[src/rtl/insn_decode_stage.sv]
`default_nettype none
// ============================================================================
//  Module   : insn_decode_stage
//  Purpose  : Registered instruction-decode stage. Classifies raw words by
//             flag field, extracts fields, buffers up to two decoded records
//             (output + skid register), sequences halt, supports flush and
//             keeps a saturating illegal-instruction count.
//  Revision : 1.0  initial release
// ============================================================================
module insn_decode_stage #(
    parameter int INSN_WIDTH = 16,
    parameter int DATA_WIDTH = 16,
    parameter int REG_WIDTH  = 4,
    parameter int FUNC_WIDTH = 5,
    parameter int NUM_FUNCS  = 17,
    parameter int CNT_WIDTH  = 8
) (
    input  logic                  clk,
    input  logic                  reset,
    input  logic                  flush,
    input  logic                  in_valid,
    output logic                  in_ready,
    input  logic [INSN_WIDTH-1:0] in_insn,
    input  logic [DATA_WIDTH-1:0] in_pc,
    output logic                  out_valid,
    input  logic                  out_ready,
    output logic [DATA_WIDTH-1:0] out_pc,
    output logic [2:0]            out_kind,
    output logic [REG_WIDTH-1:0]  out_reg_a,
    output logic [REG_WIDTH-1:0]  out_reg_b,
    output logic [FUNC_WIDTH-1:0] out_func,
    output logic [DATA_WIDTH-1:0] out_imm,
    output logic                  out_relative,
    output logic                  halted,
    output logic [CNT_WIDTH-1:0]  illegal_count
);

    generate
        if (INSN_WIDTH != 3 + 2*REG_WIDTH + FUNC_WIDTH) begin : g_bad_insn_width
            $error("INSN_WIDTH must equal 3 + 2*REG_WIDTH + FUNC_WIDTH");
        end
        if (DATA_WIDTH < INSN_WIDTH) begin : g_bad_data_width
            $error("DATA_WIDTH must be >= INSN_WIDTH");
        end
    endgenerate

    localparam int c_TOP       = INSN_WIDTH - 1;
    localparam int c_SET_IMM_W = INSN_WIDTH - 1 - REG_WIDTH;
    localparam int c_BR_IMM_W  = INSN_WIDTH - 4;
    localparam logic [FUNC_WIDTH:0] c_NUM_FUNCS = (FUNC_WIDTH+1)'(NUM_FUNCS);

    localparam logic [2:0] c_K_NOP     = 3'd0;
    localparam logic [2:0] c_K_SET     = 3'd1;
    localparam logic [2:0] c_K_BRANCH  = 3'd2;
    localparam logic [2:0] c_K_JUMP    = 3'd3;
    localparam logic [2:0] c_K_OP      = 3'd4;
    localparam logic [2:0] c_K_HALT    = 3'd5;
    localparam logic [2:0] c_K_ILLEGAL = 3'd6;

    localparam logic [1:0] c_S_RUN    = 2'd0;
    localparam logic [1:0] c_S_DRAIN  = 2'd1;
    localparam logic [1:0] c_S_HALTED = 2'd2;

    typedef struct packed {
        logic [DATA_WIDTH-1:0] pc;
        logic [2:0]            kind;
        logic [REG_WIDTH-1:0]  ra;
        logic [REG_WIDTH-1:0]  rb;
        logic [FUNC_WIDTH-1:0] func;
        logic [DATA_WIDTH-1:0] imm;
        logic                  rel;
    } rec_t;

    rec_t                 r_out;
    rec_t                 r_skid;
    logic                 r_out_valid;
    logic                 r_skid_valid;
    logic [1:0]           r_state;
    logic [CNT_WIDTH-1:0] r_illegal_count;

    rec_t                 w_dec;
    logic                 w_accept;
    logic                 w_drain;
    logic [DATA_WIDTH-1:0] w_br_imm_sx;
    logic [DATA_WIDTH-1:0] w_br_imm_zx;

    // in_ready comes only from registered state so it never depends on out_ready/flush.
    assign in_ready = !r_skid_valid && (r_state == c_S_RUN);
    assign w_accept = in_valid && in_ready && !flush;
    assign w_drain  = r_out_valid && out_ready;

    assign w_br_imm_sx = {{(DATA_WIDTH-c_BR_IMM_W){in_insn[c_BR_IMM_W-1]}}, in_insn[c_BR_IMM_W-1:0]};
    assign w_br_imm_zx = DATA_WIDTH'(in_insn[c_BR_IMM_W-1:0]);

    // Combinational decode of the presented word; unused fields stay zero.
    always_comb begin
        w_dec    = '0;
        w_dec.pc = in_pc;
        if (in_insn[c_TOP]) begin
            w_dec.kind = c_K_SET;
            w_dec.ra   = in_insn[c_TOP-1 -: REG_WIDTH];
            w_dec.imm  = DATA_WIDTH'(in_insn[c_SET_IMM_W-1:0]);
        end else if (in_insn[c_TOP-1]) begin
            w_dec.kind = in_insn[c_TOP-2] ? c_K_BRANCH : c_K_JUMP;
            w_dec.rel  = in_insn[c_TOP-3];
            w_dec.imm  = in_insn[c_TOP-3] ? w_br_imm_sx : w_br_imm_zx;
        end else if (in_insn[c_TOP-2]) begin
            if ({1'b0, in_insn[FUNC_WIDTH-1:0]} >= c_NUM_FUNCS) begin
                w_dec.kind = c_K_ILLEGAL;
            end else begin
                w_dec.kind = c_K_OP;
                w_dec.ra   = in_insn[c_TOP-3 -: REG_WIDTH];
                w_dec.rb   = in_insn[c_TOP-3-REG_WIDTH -: REG_WIDTH];
                w_dec.func = in_insn[FUNC_WIDTH-1:0];
            end
        end else if (in_insn == '0) begin
            w_dec.kind = c_K_HALT;
        end else if (in_insn == INSN_WIDTH'(1)) begin
            w_dec.kind = c_K_NOP;
        end else begin
            w_dec.kind = c_K_ILLEGAL;
        end
    end

    // Two-entry buffer: output register fed directly or from the skid entry, order preserved.
    always_ff @(posedge clk) begin
        if (reset) begin
            r_out        <= '0;
            r_skid       <= '0;
            r_out_valid  <= 1'b0;
            r_skid_valid <= 1'b0;
        end else if (flush && (r_state != c_S_HALTED)) begin
            r_out_valid  <= 1'b0;
            r_skid_valid <= 1'b0;
        end else if (w_drain) begin
            if (r_skid_valid) begin
                r_out        <= r_skid;
                r_skid_valid <= 1'b0;
            end else if (w_accept) begin
                r_out        <= w_dec;
            end else begin
                r_out_valid  <= 1'b0;
            end
        end else if (w_accept) begin
            if (r_out_valid) begin
                r_skid       <= w_dec;
                r_skid_valid <= 1'b1;
            end else begin
                r_out        <= w_dec;
                r_out_valid  <= 1'b1;
            end
        end
    end

    // Halt sequencing: stop accepting after HALT, go terminal once HALT leaves the stage.
    always_ff @(posedge clk) begin
        if (reset) begin
            r_state <= c_S_RUN;
        end else begin
            case (r_state)
                c_S_RUN: begin
                    if (w_accept && (w_dec.kind == c_K_HALT)) begin
                        r_state <= c_S_DRAIN;
                    end
                end
                c_S_DRAIN: begin
                    if (flush) begin
                        r_state <= c_S_RUN;
                    end else if (w_drain && (r_out.kind == c_K_HALT)) begin
                        r_state <= c_S_HALTED;
                    end
                end
                c_S_HALTED: r_state <= c_S_HALTED;
                default:    r_state <= c_S_RUN;
            endcase
        end
    end

    // Saturating count of accepted illegal words, counted at acceptance even if later flushed.
    always_ff @(posedge clk) begin
        if (reset) begin
            r_illegal_count <= '0;
        end else if (w_accept && (w_dec.kind == c_K_ILLEGAL) && (r_illegal_count != '1)) begin
            r_illegal_count <= r_illegal_count + 1'b1;
        end
    end

    assign out_valid     = r_out_valid;
    assign out_pc        = r_out.pc;
    assign out_kind      = r_out.kind;
    assign out_reg_a     = r_out.ra;
    assign out_reg_b     = r_out.rb;
    assign out_func      = r_out.func;
    assign out_imm       = r_out.imm;
    assign out_relative  = r_out.rel;
    assign halted        = (r_state == c_S_HALTED);
    assign illegal_count = r_illegal_count;

endmodule
`default_nettype wire
[config.mk]
export PLATFORM = asap7
export DESIGN_NAME = insn_decode_stage
export DESIGN_NICKNAME = d
export VERILOG_FILES = /design/src/rtl/insn_decode_stage.sv
export SDC_FILE = /design/constraint.sdc
export NUM_CORES = 1
export LEC_CHECK = 0
export BUFFER_PORTS_ARGS = -buffer_cell BUFx4_ASAP7_75t_R
export CAP_MARGIN = 20
export CORE_MARGIN = 1.5
export CORE_UTILIZATION = 50
export CORNER = TC
export CTS_CLUSTER_SIZE = 25
export DETAILED_ROUTE_END_ITERATION = 6
export GPL_ROUTABILITY_DRIVEN = 0
export HOLD_SLACK_MARGIN = 15.0
export PLACE_DENSITY = 0.84
export SETUP_SLACK_MARGIN = 20.0
export SLEW_MARGIN = 20
export SYNTH_ARGS = -nofsm -noshare
export SYNTH_HDL_FRONTEND = slang
export SYNTH_SLANG_ARGS = --single-unit
export TNS_END_PERCENT = 20
[constraint.sdc]
# times in ps, capacitances in fF
create_clock -name clk -period 260 [get_ports clk]
set_input_delay 26 -clock clk [delete_from_list [all_inputs] [get_ports clk]]
set_output_delay 26 -clock clk [all_outputs]
set_load 0.5 [all_outputs]
# Yosys cells after proc, flatten, opt, wreduce, memory -nomap -nowiden
# Cells that the tools add are included.
[classes]
n_addsub = 1
order_cmp = 1
eq_ne = 13
muxes = 28
bitwise_logic = 2
reduce_logical = 22
[op_table]
columns = ["operator", "count"]
rows = [
  ["$mux W49", 5],
  ["$mux W13", 3],
  ["$mux W16", 2],
  ["$mux W17", 1],
  ["$eq A16 B1 Y1 const B", 1],
  ["$logic_not A16 Y1", 1],
  ["$mux W3", 4],
  ["$eq A3 B3 Y1 const B", 3],
  ["$logic_and A1 B1 Y1", 9],
  ["$mux W9", 1],
  ["$add A8 B1 Y8 const B", 1],
  ["$mux W2", 4],
  ["$ne A8 B8 Y1 const B", 1],
  ["$reduce_and A4 Y1", 2],
  ["$mux W7", 1],
  ["$mux W1", 6],
  ["$ne A2 B2 Y1 const B", 3],
  ["$pmux W2 S3", 1],
  ["$ge A5 B5 Y1 const B", 1],
  ["$ne A2 B1 Y1 const B", 2],
  ["$reduce_and A2 Y1", 2],
  ["$reduce_bool A2 Y1", 2],
  ["$ne A3 B3 Y1 const B", 1],
  ["$reduce_and A3 Y1", 1],
  ["7 further kinds", 9],
]
[totals]
register_bits = 110
in_bits = 37
out_inout_bits = 60
elab_cells = 85

# Longest topological paths before layout
# Gate-level depths: netlist (run 1).
[logic_depth]
word_depth = 10
mapped_depth = 8
mapped_depth_nobuf = 6

# Worst setup path after synthesis (run 1)
# No wires, ideal clock.
[synth_timing]
kind = "in2reg"
start = "input port in_insn[13]"
end = "register r_illegal_count[4], in the netlist illegal_count[4]"
setup_time_ps = 20.2
arrival_time_ps = 276.9
t_required_ps = 239.8
path_slack_ps = -37.1
stages = 8
path_buffers = 2
path_cell_list = "BUFx6f -> OR4x1 -> OR5x1 -> OA211x2 -> AND5x2 -> BUFx6f -> NAND2x1 -> AND3x2"
[synth_between]
elab_chain_len = 9
word_cells_on_any_way = 11
classes_between = "eq/ne: 2; mux: 6; reduce/logical: 3"
[synth_lines]
columns = ["item", "line", "rtl"]
rows = [
  ["start: declaration", "23", "input logic [INSN_WIDTH-1:0] in_insn,"],
  ["$eq A16 B1 Y1", "118", "end else if (in_insn == INSN_WIDTH'(1)) begin"],
  ["$mux W3", "118", ""],
  ["$mux W3", "116", "end else if (in_insn == '0) begin"],
  ["$mux W3", "107", "end else if (in_insn[c_TOP-2]) begin"],
  ["$mux W3 *", "103", "end else if (in_insn[c_TOP-1]) begin"],
  ["$mux W7 *", "99", "if (in_insn[c_TOP]) begin"],
  ["$eq A3 B3 Y1 *", "183", "end else if (w_accept && (w_dec.kind == c_K_ILLEGAL) && (r_illegal_count != '1)) begin"],
  ["$logic_and A1 B1 Y1 * (2 in a row)", "183", ""],
  ["end signal: assignment", "184", "r_illegal_count <= r_illegal_count + 1'b1;"],
  ["end: declaration", "79", "logic [CNT_WIDTH-1:0] r_illegal_count;"],
]
# Every way passes the cells marked *; elsewhere a longest branch is shown, timed or not.
# A chain may end at the register's enable or synchronous reset.

# Final worst setup path (run 1)
[layout_timing]
start = "register r_state[1]"
end = "register r_skid[34] in the netlist's numbering"
[layout_between]
elab_chain_len = 5
word_cells_on_any_way = 8
classes_between = "eq/ne: 1; bitwise: 1; reduce/logical: 6"
[layout_lines]
columns = ["item", "line", "rtl"]
rows = [
  ["start: declaration", "78", "logic [1:0] r_state;"],
  ["start signal: assignment", "158", "r_state <= c_S_RUN;"],
  ["start signal: assignment", "163", "r_state <= c_S_DRAIN;"],
  ["start signal: assignment", "168", "r_state <= c_S_RUN;"],
  ["$logic_not A2 Y1", "88", "assign in_ready = !r_skid_valid && (r_state == c_S_RUN);"],
  ["$logic_and A1 B1 Y1", "88", ""],
  ["$logic_and A1 B1 Y1 (2 in a row)", "89", "assign w_accept = in_valid && in_ready && !flush;"],
  ["$reduce_and A4 Y1 (no source line) *", "--", ""],
  ["end signal: assignment", "146", "r_skid <= w_dec;"],
  ["end: declaration", "75", "rec_t r_skid;"],
]
# Marks and branches as above.

==> results.sh, run 1 <==
export IMPL_worst_slew_pin_slew_ps=142
export IMPL_p_leak_uw=0.101
export IMPL_multiInputGateArea_sq_um=37.0
export IMPL_hold_class="input pin to register"
export IMPL_rsz0062_at_grt="true"
export IMPL_cts_buffers=9
export IMPL_final_period_utilization=1.04
export IMPL_yosysTopAreaCell="DFFHQNx1"
export IMPL_avgRoutedWirePerCell_um=2.04
export IMPL_grt_pass1_wl_um=2680
export IMPL_hold_ws_ps=12.6
export IMPL_cts_htree_levels=3
export IMPL_cts_buffer_depth=2
export IMPL_synth_cells=561
export IMPL_p_per_area_nw_per_um2=10300
export IMPL_switching_share=0.231
export IMPL_cp_required_ps=315
export IMPL_period_needed_ps=271
export IMPL_cp_arrival_ps=326
export IMPL_yosys_register_bits=104
export IMPL_final_nets=764
export IMPL_syn_area_sq_um=73.8
export IMPL_start_util=0.514
export IMPL_startpoint_type="register"
export IMPL_ys_warn_count=1
export IMPL_internal_power_uw=768
export IMPL_drive_gt1_frac=0.464
export IMPL_violations="negative setup slack"
export IMPL_portBuffers=96
export IMPL_core_area_sq_um=144
export IMPL_p_sw_uw=231
export IMPL_die_h_um=15.2
export IMPL_skew_ps=5.93
export IMPL_crit_fanout=6
export IMPL_drv_slew=0
export IMPL_synthFlopType="DFFHQNx1"
export IMPL_overflow=0
export IMPL_path_clk_slew_ps=33
export IMPL_drt_first_pass_iters=4
export IMPL_clkPwrFrac=0.370
export IMPL_whs_path_depth=3
export IMPL_status="finished with violations"
export IMPL_io_pins=97
export IMPL_cp_end_kind="register"
export IMPL_ir_drop_mv=3.39
export IMPL_clk_latency_ps=69
export IMPL_dr_total_vias=5726
export IMPL_power_frac_seq=0.497
export IMPL_grt_max_degree=48
export IMPL_seqCellArea_sq_um=30.3
export IMPL_max_slew_margin=0.557
export IMPL_setup_violations=86
export IMPL_synth_top_area_frac=0.411
export IMPL_clkSinkCount=104
export IMPL_num_rows=44
export IMPL_synth_distinct_cells=30
export IMPL_worstRegToRegCells=8
export IMPL_cts_tree="built"
export IMPL_viasPerCell=6.98
export IMPL_fmax_mhz=3690
export IMPL_p_total_uw=999
export IMPL_ys_seq_area_frac=0.411
export IMPL_crit_type="register to register"
export IMPL_drc=0
export IMPL_routed_wl_um=1670
export IMPL_comb_power_share=0.133
export IMPL_pre_cts_ws_ps=-48.4
export IMPL_synthArstFlopShare=0
export IMPL_hpwl_um=1140
export IMPL_hold_viol_final=0
export IMPL_yosys_top_cells_area="DFFHQNx1, OA211x2, NAND2x1, AOI211x1, INVx1"
export IMPL_dieArea_sq_um=230
export IMPL_die_w_um=15.2
export IMPL_diodes=0
export IMPL_syn_nets=598
export IMPL_grt_pass1_vias=5425
export IMPL_detail_route_iter0_violations=136
export IMPL_design_area_sq_um=96.9
export IMPL_grt_use_total=0.0882
export IMPL_drtAntennaViolNets=0
export IMPL_placed_area_sq_um=88.2
export IMPL_syn2layout_area_growth_pct=31.2
export IMPL_drv_cap=0
export IMPL_fillers=681
export IMPL_syn_avg_cell_area_sq_um=0.132
export IMPL_cts_root_buf="BUFx4"
export IMPL_layout_setup_ws_ps=-11.3
## synth_stat cells, drive strengths merged, types with 5 or more instances
cell type / n
DFFHQN: 104
NAND2: 91
INV: 81
OA211: 80
BUF: 48
AOI211: 42
AND3: 32
AO21: 19
AND2: 10
AND4: 8
NOR2: 8
OR2: 6
AO32: 5
OR4: 5
## power groups by stage
stage	sequential [uW]	combinational [uW]	clock [uW]
after detailed placement	517	120	0
final	496	133	370
after floorplan	516	64.6	0
after global routing	497	139	387
after CTS	496	132	373
after global placement	517	119	0
## cell type report
class	count	area share
Clock buffer	14	0.0263
Clock inverter	2	0.00211
Inverter	81	0.0367
Multi-Input combinational cell	328	0.382
Sequential cell	104	0.313
Tap cell	88	0.0265
Timing Repair Buffer	203	0.214
## path summary, 6_finish.rpt
check / startpoint / to / slack, ps
worst max register to register: r_state[1] / r_skid[34] / -11
worst max-delay path: r_state[1] / r_skid[34] / -11
worst min-delay path: reset / r_state[1] / 13
worst min register to register: out_func[1] / out_func[1] / 57
## state kept, by name, summed over array words and instances (netlist names)
register,count
illegal_count,8
out_func,5
out_imm,13
out_kind,3
out_pc,16
out_reg_a,4
out_reg_b,4
out_relative,1
out_valid,1
r_skid,46
r_skid_valid,1
r_state,2
## what timing repair did
item / in CTS / in global routing
pin swaps: 17 / 38
setup buffers: 8 / 2
endpoints found under the setup margin: 100 / 101
hold buffers: 34 / 3
hold endpoints to repair: 36 / 3
gates resized for setup: 31 / 4
gates cloned: 5 / 0
## metal layers
layer	GRT usage	routed length (um)	vias up
M7	0	0	-
M6	0	0	0
M5	0.0263	50	0
M4	0.0270	177	51
M3	0.171	804	368
M2	0.205	640	3042
M1	-	-	2265
## per-stage QoR
stage	std cells	utilization	TNS [ps]
finish	820	0.674	-459
global route	820	0.674	-729
CTS	815	0.671	-223
detailed placement	752	0.614	-1177
global placement	752	0.614	-985
floorplan	561	-	-247
## cell families after synthesis
group | count (synthesis) | synth area share
buffers and inverters | 129 | 0.0975
flip-flops | 104 | 0.411
AND/OR/NAND/NOR | 168 | 0.210
AO/OA/AOI/OAI | 159 | 0.280
XOR/XNOR | 1 | 0.00217
## placed cells by master (no fill, tap or decap), types with 2 or more instances in the layout
cell type / instances
AND2x2: 10
AND3x1: 27
AND3x2: 5
AND4x1: 8
AO21x1: 19
AO22x1: 4
AO32x1: 5
AOI211x1: 42
BUFx10: 2
BUFx12f: 5
BUFx2: 37
BUFx24: 3
BUFx3: 45
BUFx4: 105
BUFx4f: 2
BUFx6f: 18
DFFHQNx1: 104
INVx1: 80
INVx5: 2
NAND2x1: 80
NAND2x2: 11
NOR2x1: 8
NOR3x1: 2
OA211x2: 80
OA21x2: 4
OR2x2: 5
OR4x1: 5
OR5x1: 4
## critical path: stages, from the launching register on
cell and delay, ps:
DFFHQNx1 67, AND4x1 40, AND2x2 27, BUFx6f 19, NAND2x2 14, BUFx6f 28
BUFx12f 22, NAND2x1 11, OA211x2 27
(Power assumes the default switching activity.)
==> run 2, diff against run 1 <==
- CTS_CLUSTER_SIZE: 25 -> 40
- PLACE_DENSITY: 0.84 -> 0.77
- REMOVE_ABC_BUFFERS: unset -> 1
==> run 2 against run 1 <==
The flow still finishes with violations (negative setup slack). Worst setup slack gained 5.1 ps. Combinational power is essentially flat. Routed wire length grew 2.6%. Worst hold slack gained 5.9 ps. Power shrank 11%. Final cell count grew 2.2%. Maximum frequency grew 1.9%. Global-route usage grew 0.30 points. Critical path type unchanged. Critical endpoint is now r_skid[26]. Largest cell class unchanged. Highest routed layer unchanged.
==> results.sh, run 2 (same netlist as run 1, synthesis figures left out) <==
export IMPL_status="finished with violations"
export IMPL_violations="negative setup slack"
export IMPL_drtAntennaViolNets=0
export IMPL_internal_power_uw=662
export IMPL_cts_buffer_depth=2
export IMPL_drive_gt1_frac=0.499
export IMPL_cts_root_buf="BUFx4"
export IMPL_hold_path_startpoint="in_insn[5]"
export IMPL_skew_ps=4.46
export IMPL_hpwl_um=1120
export IMPL_clk_latency_ps=68
export IMPL_clkSinkCount=104
export IMPL_dr_total_vias=5833
export IMPL_viasPerCell=6.96
export IMPL_grt_pass1_wl_um=2750
export IMPL_switching_share=0.255
export IMPL_drv_cap=0
export IMPL_drt_first_pass_iters=2
export IMPL_cts_tree="built"
export IMPL_crit_path_start="r_state[1]"
export IMPL_p_per_area_nw_per_um2=8930
export IMPL_detail_route_iter0_violations=86
export IMPL_max_slew_margin=0.613
export IMPL_crit_fanout=7
export IMPL_fmax_mhz=3760
export IMPL_hold_ws_ps=18.5
export IMPL_final_cell_mix="BUFx4, DFFHQNx1, OA211x2"
export IMPL_path_clk_slew_ps=31
export IMPL_drc=0
export IMPL_diodes=0
export IMPL_power_frac_seq=0.558
export IMPL_rsz0062_at_grt="true"
export IMPL_cp_required_ps=315
export IMPL_cts_htree_levels=3
export IMPL_design_area_sq_um=99.6
export IMPL_clkPwrFrac=0.289
export IMPL_comb_power_share=0.153
export IMPL_fin_setup_tns_ps=-35.7
export IMPL_portBuffers=96
export IMPL_routed_wl_m4_um=161
export IMPL_cp_arrival_ps=321
export IMPL_num_rows=44
export IMPL_hold_class="input pin to register"
export IMPL_io_pins=97
export IMPL_hold_viol_final=0
export IMPL_cts_buffers=9
export IMPL_placed_area_sq_um=89.2
export IMPL_grt_use_total=0.0912
export IMPL_cp_end_kind="register"
export IMPL_wl_m3_um=847
export IMPL_grt_pass1_vias=5635
export IMPL_die_w_um=15.2
export IMPL_largest_register="r_skid"
export IMPL_layout_setup_ws_ps=-6.25
export IMPL_drt_m2_wl_um=664
export IMPL_avgRoutedWirePerCell_um=2.05
export IMPL_p_sw_uw=227
export IMPL_p_total_uw=889
export IMPL_start_util=0.514
export IMPL_die_h_um=15.2
export IMPL_dp_cells=759
export IMPL_startpoint_type="register"
export IMPL_dieArea_sq_um=230
export IMPL_period_needed_ps=266
export IMPL_reg2reg_from="r_state[1]"
export IMPL_setup_violations=19
export IMPL_overflow=0
export IMPL_syn2layout_area_growth_pct=34.8
export IMPL_top_layer="M5"
export IMPL_core_area_sq_um=144
export IMPL_drv_slew=0
export IMPL_grt_max_degree=48
export IMPL_final_period_utilization=1.02
export IMPL_largest_reg_flops=46
export IMPL_stdcell_count=838
export IMPL_final_nets=782
export IMPL_worst_slew_pin_slew_ps=124
export IMPL_crit_type="register to register"
export IMPL_routed_wl_um=1720
export IMPL_ir_drop_mv=3.77
export IMPL_p_leak_uw=0.108
run 2: stage by stage:
stage	utilization	setup WS, ps
after floorplan	-	-249
after global placement	0.621	-54.7
after detailed placement	0.621	-57.1
after CTS	0.685	-2.57
after global routing	0.693	-12.2
final	0.693	-6.25
run 2: power by group through the flow:
stage / clock, uW / sequential, uW / combinational (uW)
after floorplan: 0 / 516 / 53.3
after global placement: 0 / 517 / 120
after detailed placement: 0 / 517 / 121
after CTS: 258 / 496 / 135
after global routing: 270 / 497 / 143
final: 257 / 496 / 136
run 2: layout make-up:
type | count | area (sq um)
well taps | 88 | 2.57
repair buffers | 221 | 23.7
multi-input cells | 328 | 37.7
clock inverters | 4 | 0.321
inverters | 81 | 3.63
fillers | 683 | 44.1
clock buffers | 12 | 1.31
flip-flops and latches | 104 | 30.3
run 2: what timing repair did:
action,CTS,global route
hold buffers,36,5
resized for setup,45,17
cloned,7,0
pin swaps,76,48
hold endpoints to repair,41,5
setup buffers,10,6
endpoints found under the setup margin,100,101
run 2: worst paths after layout:
kind	slack [ps]	depth (start not counted)	to
setup / recovery	-6	8	r_skid[26]
hold / removal	19	4	r_skid[6]
setup reg to reg	-6	8	r_skid[26]
hold reg to reg	58	1	out_imm[0]
run 2: critical path: stages (launching register included):
cell and delay (ps):
DFFHQNx1 60, AND4x1 39, AND2x2 27, BUFx6f 19
NAND2x2 11, BUFx6f 27, BUFx16f 27, NAND2x1 13
OA211x2 28
run 2: routing by layer:
metal / global-route usage / up-vias
M5: 0.0196 / 0
M3: 0.186 / 321
M6: 0 / 0
M7: 0 / -
M2: 0.203 / 3156
M1: - / 2301
M4: 0.0332 / 55
==> run 3, diff against run 2 <==
- PLACE_DENSITY: 0.77 -> 0.74
- clock period: 260 -> 290 ps (I/O delays scaled with it)
==> run 3 against run 2 <==
The run now ends clean. Routed wire length down 6.8%. Sequential power fell by 10%. Global-route usage down 0.77 points. Flip-flop and latch count is the same. Critical path type unchanged. Critical endpoint is now r_skid[33]. Largest cell class unchanged.
==> results.sh, run 3 (same netlist as run 1, synthesis figures left out) <==
export IMPL_cp_required_ps=344
export IMPL_r2r_slack_ps=16
export IMPL_grt_pass1_vias=5407
export IMPL_max_slew_margin=0.435
export IMPL_io_pins=97
export IMPL_hold_ws_ps=19.3
export IMPL_final_cell_mix="BUFx4, DFFHQNx1, NAND2x1"
export IMPL_largest_reg_flops=46
export IMPL_ir_drop_mv=3.72
export IMPL_cp_arrival_ps=328
export IMPL_hpwl_um=1060
export IMPL_critPathBufInv=1
export IMPL_final_period_utilization=0.944
export IMPL_fmax_mhz=3650
export IMPL_cts_buffers=9
export IMPL_cp_end_kind="register"
export IMPL_path_clk_slew_ps=31
export IMPL_final_nets=739
export IMPL_dp_cells=731
export IMPL_status="finished, final reports clean"
export IMPL_portBuffers=96
export IMPL_grt_use_total=0.0836
export IMPL_clk_latency_ps=68
export IMPL_p_leak_uw=0.0903
export IMPL_placed_area_sq_um=86.0
export IMPL_p_per_area_nw_per_um2=9520
export IMPL_drive_gt1_frac=0.431
export IMPL_drc=0
export IMPL_crit_fanout=41
export IMPL_cts_tree="built"
export IMPL_die_h_um=15.2
export IMPL_clkSinkCount=104
export IMPL_drt_first_pass_iters=4
export IMPL_crit_type="register to register"
export IMPL_cts_root_buf="BUFx4"
export IMPL_detail_route_iter0_violations=136
export IMPL_grt_pass1_wl_um=2550
export IMPL_overflow=0
export IMPL_avgRoutedWirePerCell_um=2.01
export IMPL_cp_common_cell="NAND2x1"
export IMPL_dr_total_vias=5618
export IMPL_slowest_stage="DFFHQNx1"
export IMPL_rsz0062_at_grt="true"
export IMPL_startpoint_type="register"
export IMPL_fillers=742
export IMPL_start_util=0.514
export IMPL_worst_slew_pin_slew_ps=181
export IMPL_cts_htree_levels=3
export IMPL_core_area_sq_um=144
export IMPL_viasPerCell=7.07
export IMPL_crit_chain="AND4x1 -> AND2x4 -> NAND2x1 -> BUFx6f -> NAND2x1 -> OA211x2"
export IMPL_grt_max_degree=52
export IMPL_stdcell_count=795
export IMPL_drv_cap=0
export IMPL_num_rows=44
export IMPL_largest_register="r_skid"
export IMPL_skew_ps=5.50
export IMPL_diodes=0
export IMPL_cts_buffer_depth=2
export IMPL_worstRegToRegCells=6
export IMPL_layout_setup_ws_ps=16.2
export IMPL_hold_class="input pin to register"
export IMPL_final_common_cell="BUFx4"
export IMPL_drv_slew=0
export IMPL_worst_path_stages=6
export IMPL_design_area_sq_um=92.7
export IMPL_cp_top_family="simple AND/OR/NAND/NOR gates"
export IMPL_routed_wl_um=1600
export IMPL_hold_viol_final=0
export IMPL_drtAntennaViolNets=0
export IMPL_die_w_um=15.2
export IMPL_pre_cts_ws_ps=-30.0
export IMPL_syn2layout_area_growth_pct=25.5
export IMPL_period_needed_ps=274
export IMPL_slowest_delay_ps=68
export IMPL_dieArea_sq_um=230
export IMPL_setup_violations=0
export IMPL_fin_setup_tns_ps=0
export IMPL_whs_path_depth=3
## run 3: cell count changes in the layout (fill, tap and decap cells not counted), moves of 2 or more
cell     change
BUFx6f      -12
BUFx2        +2
INVx3        -2
NAND2x2     -24
BUFx3       -24
NAND2x1     +24
BUFx24       +3
BUFx4f       -2
INVx1        +2
BUFx4        +2
BUFx12f      -9
BUFx16f      -3
## run 3: final cells by class
| cell class | instances | area, sq um | area share |
|---|---|---|---|
| clock inverter | 3 | 0.248 | 0.00267 |
| clock buffer | 13 | 2.43 | 0.0263 |
| tap | 88 | 2.57 | 0.0277 |
| timing repair buffer | 177 | 16.9 | 0.182 |
| sequential | 104 | 30.3 | 0.327 |
| multi-input combinational | 329 | 36.7 | 0.396 |
| inverter | 81 | 3.56 | 0.0384 |
## run 3: stage by stage
stage | util | total power (uW)
2_1_floorplan | - | 510
3_3_place_gp | 0.599 | 564
3_5_place_dp | 0.599 | 566
4_1_cts | 0.639 | 884
5_1_grt | 0.645 | 903
6_report | 0.645 | 882
## run 3: per-layer routing
layer | vias to the layer above | GRT usage | routed length (um)
M1 | 2219 | - | -
M2 | 3024 | 0.191 | 651
M3 | 318 | 0.164 | 757
M4 | 57 | 0.0335 | 149
M5 | 0 | 0.0176 | 40
M6 | 0 | 0 | 0
M7 | - | 0 | 0
## run 3: what timing repair did
item,CTS,global route
hold endpoints to repair,40,2
setup buffers,0,2
cloned,1,1
gates resized for setup,0,7
endpoints found under the setup margin,11,90
pin swaps,1,1
hold buffers,42,2
## run 3: final timing paths
path / startpoint / end
max: r_state[1] / r_skid[33]
min: in_insn[12] / r_skid[0]
max reg2reg: r_state[1] / r_skid[33]
min reg2reg: out_imm[10] / out_imm[10]
## run 3: power by group
group | internal [uW] | switching (uW)
clock network | 178 | 146
registers | 437 | 7.73
logic | 63.3 | 49.6
total | 678 | 204
## run 3: tightest hold or removal path, delay by kind of cell
kind / cells / cell delay, ps
AND/OR/NAND/NOR: 1 / 18
AO/OA/AOI/OAI: 1 / 31
buffers and inverters: 1 / 24
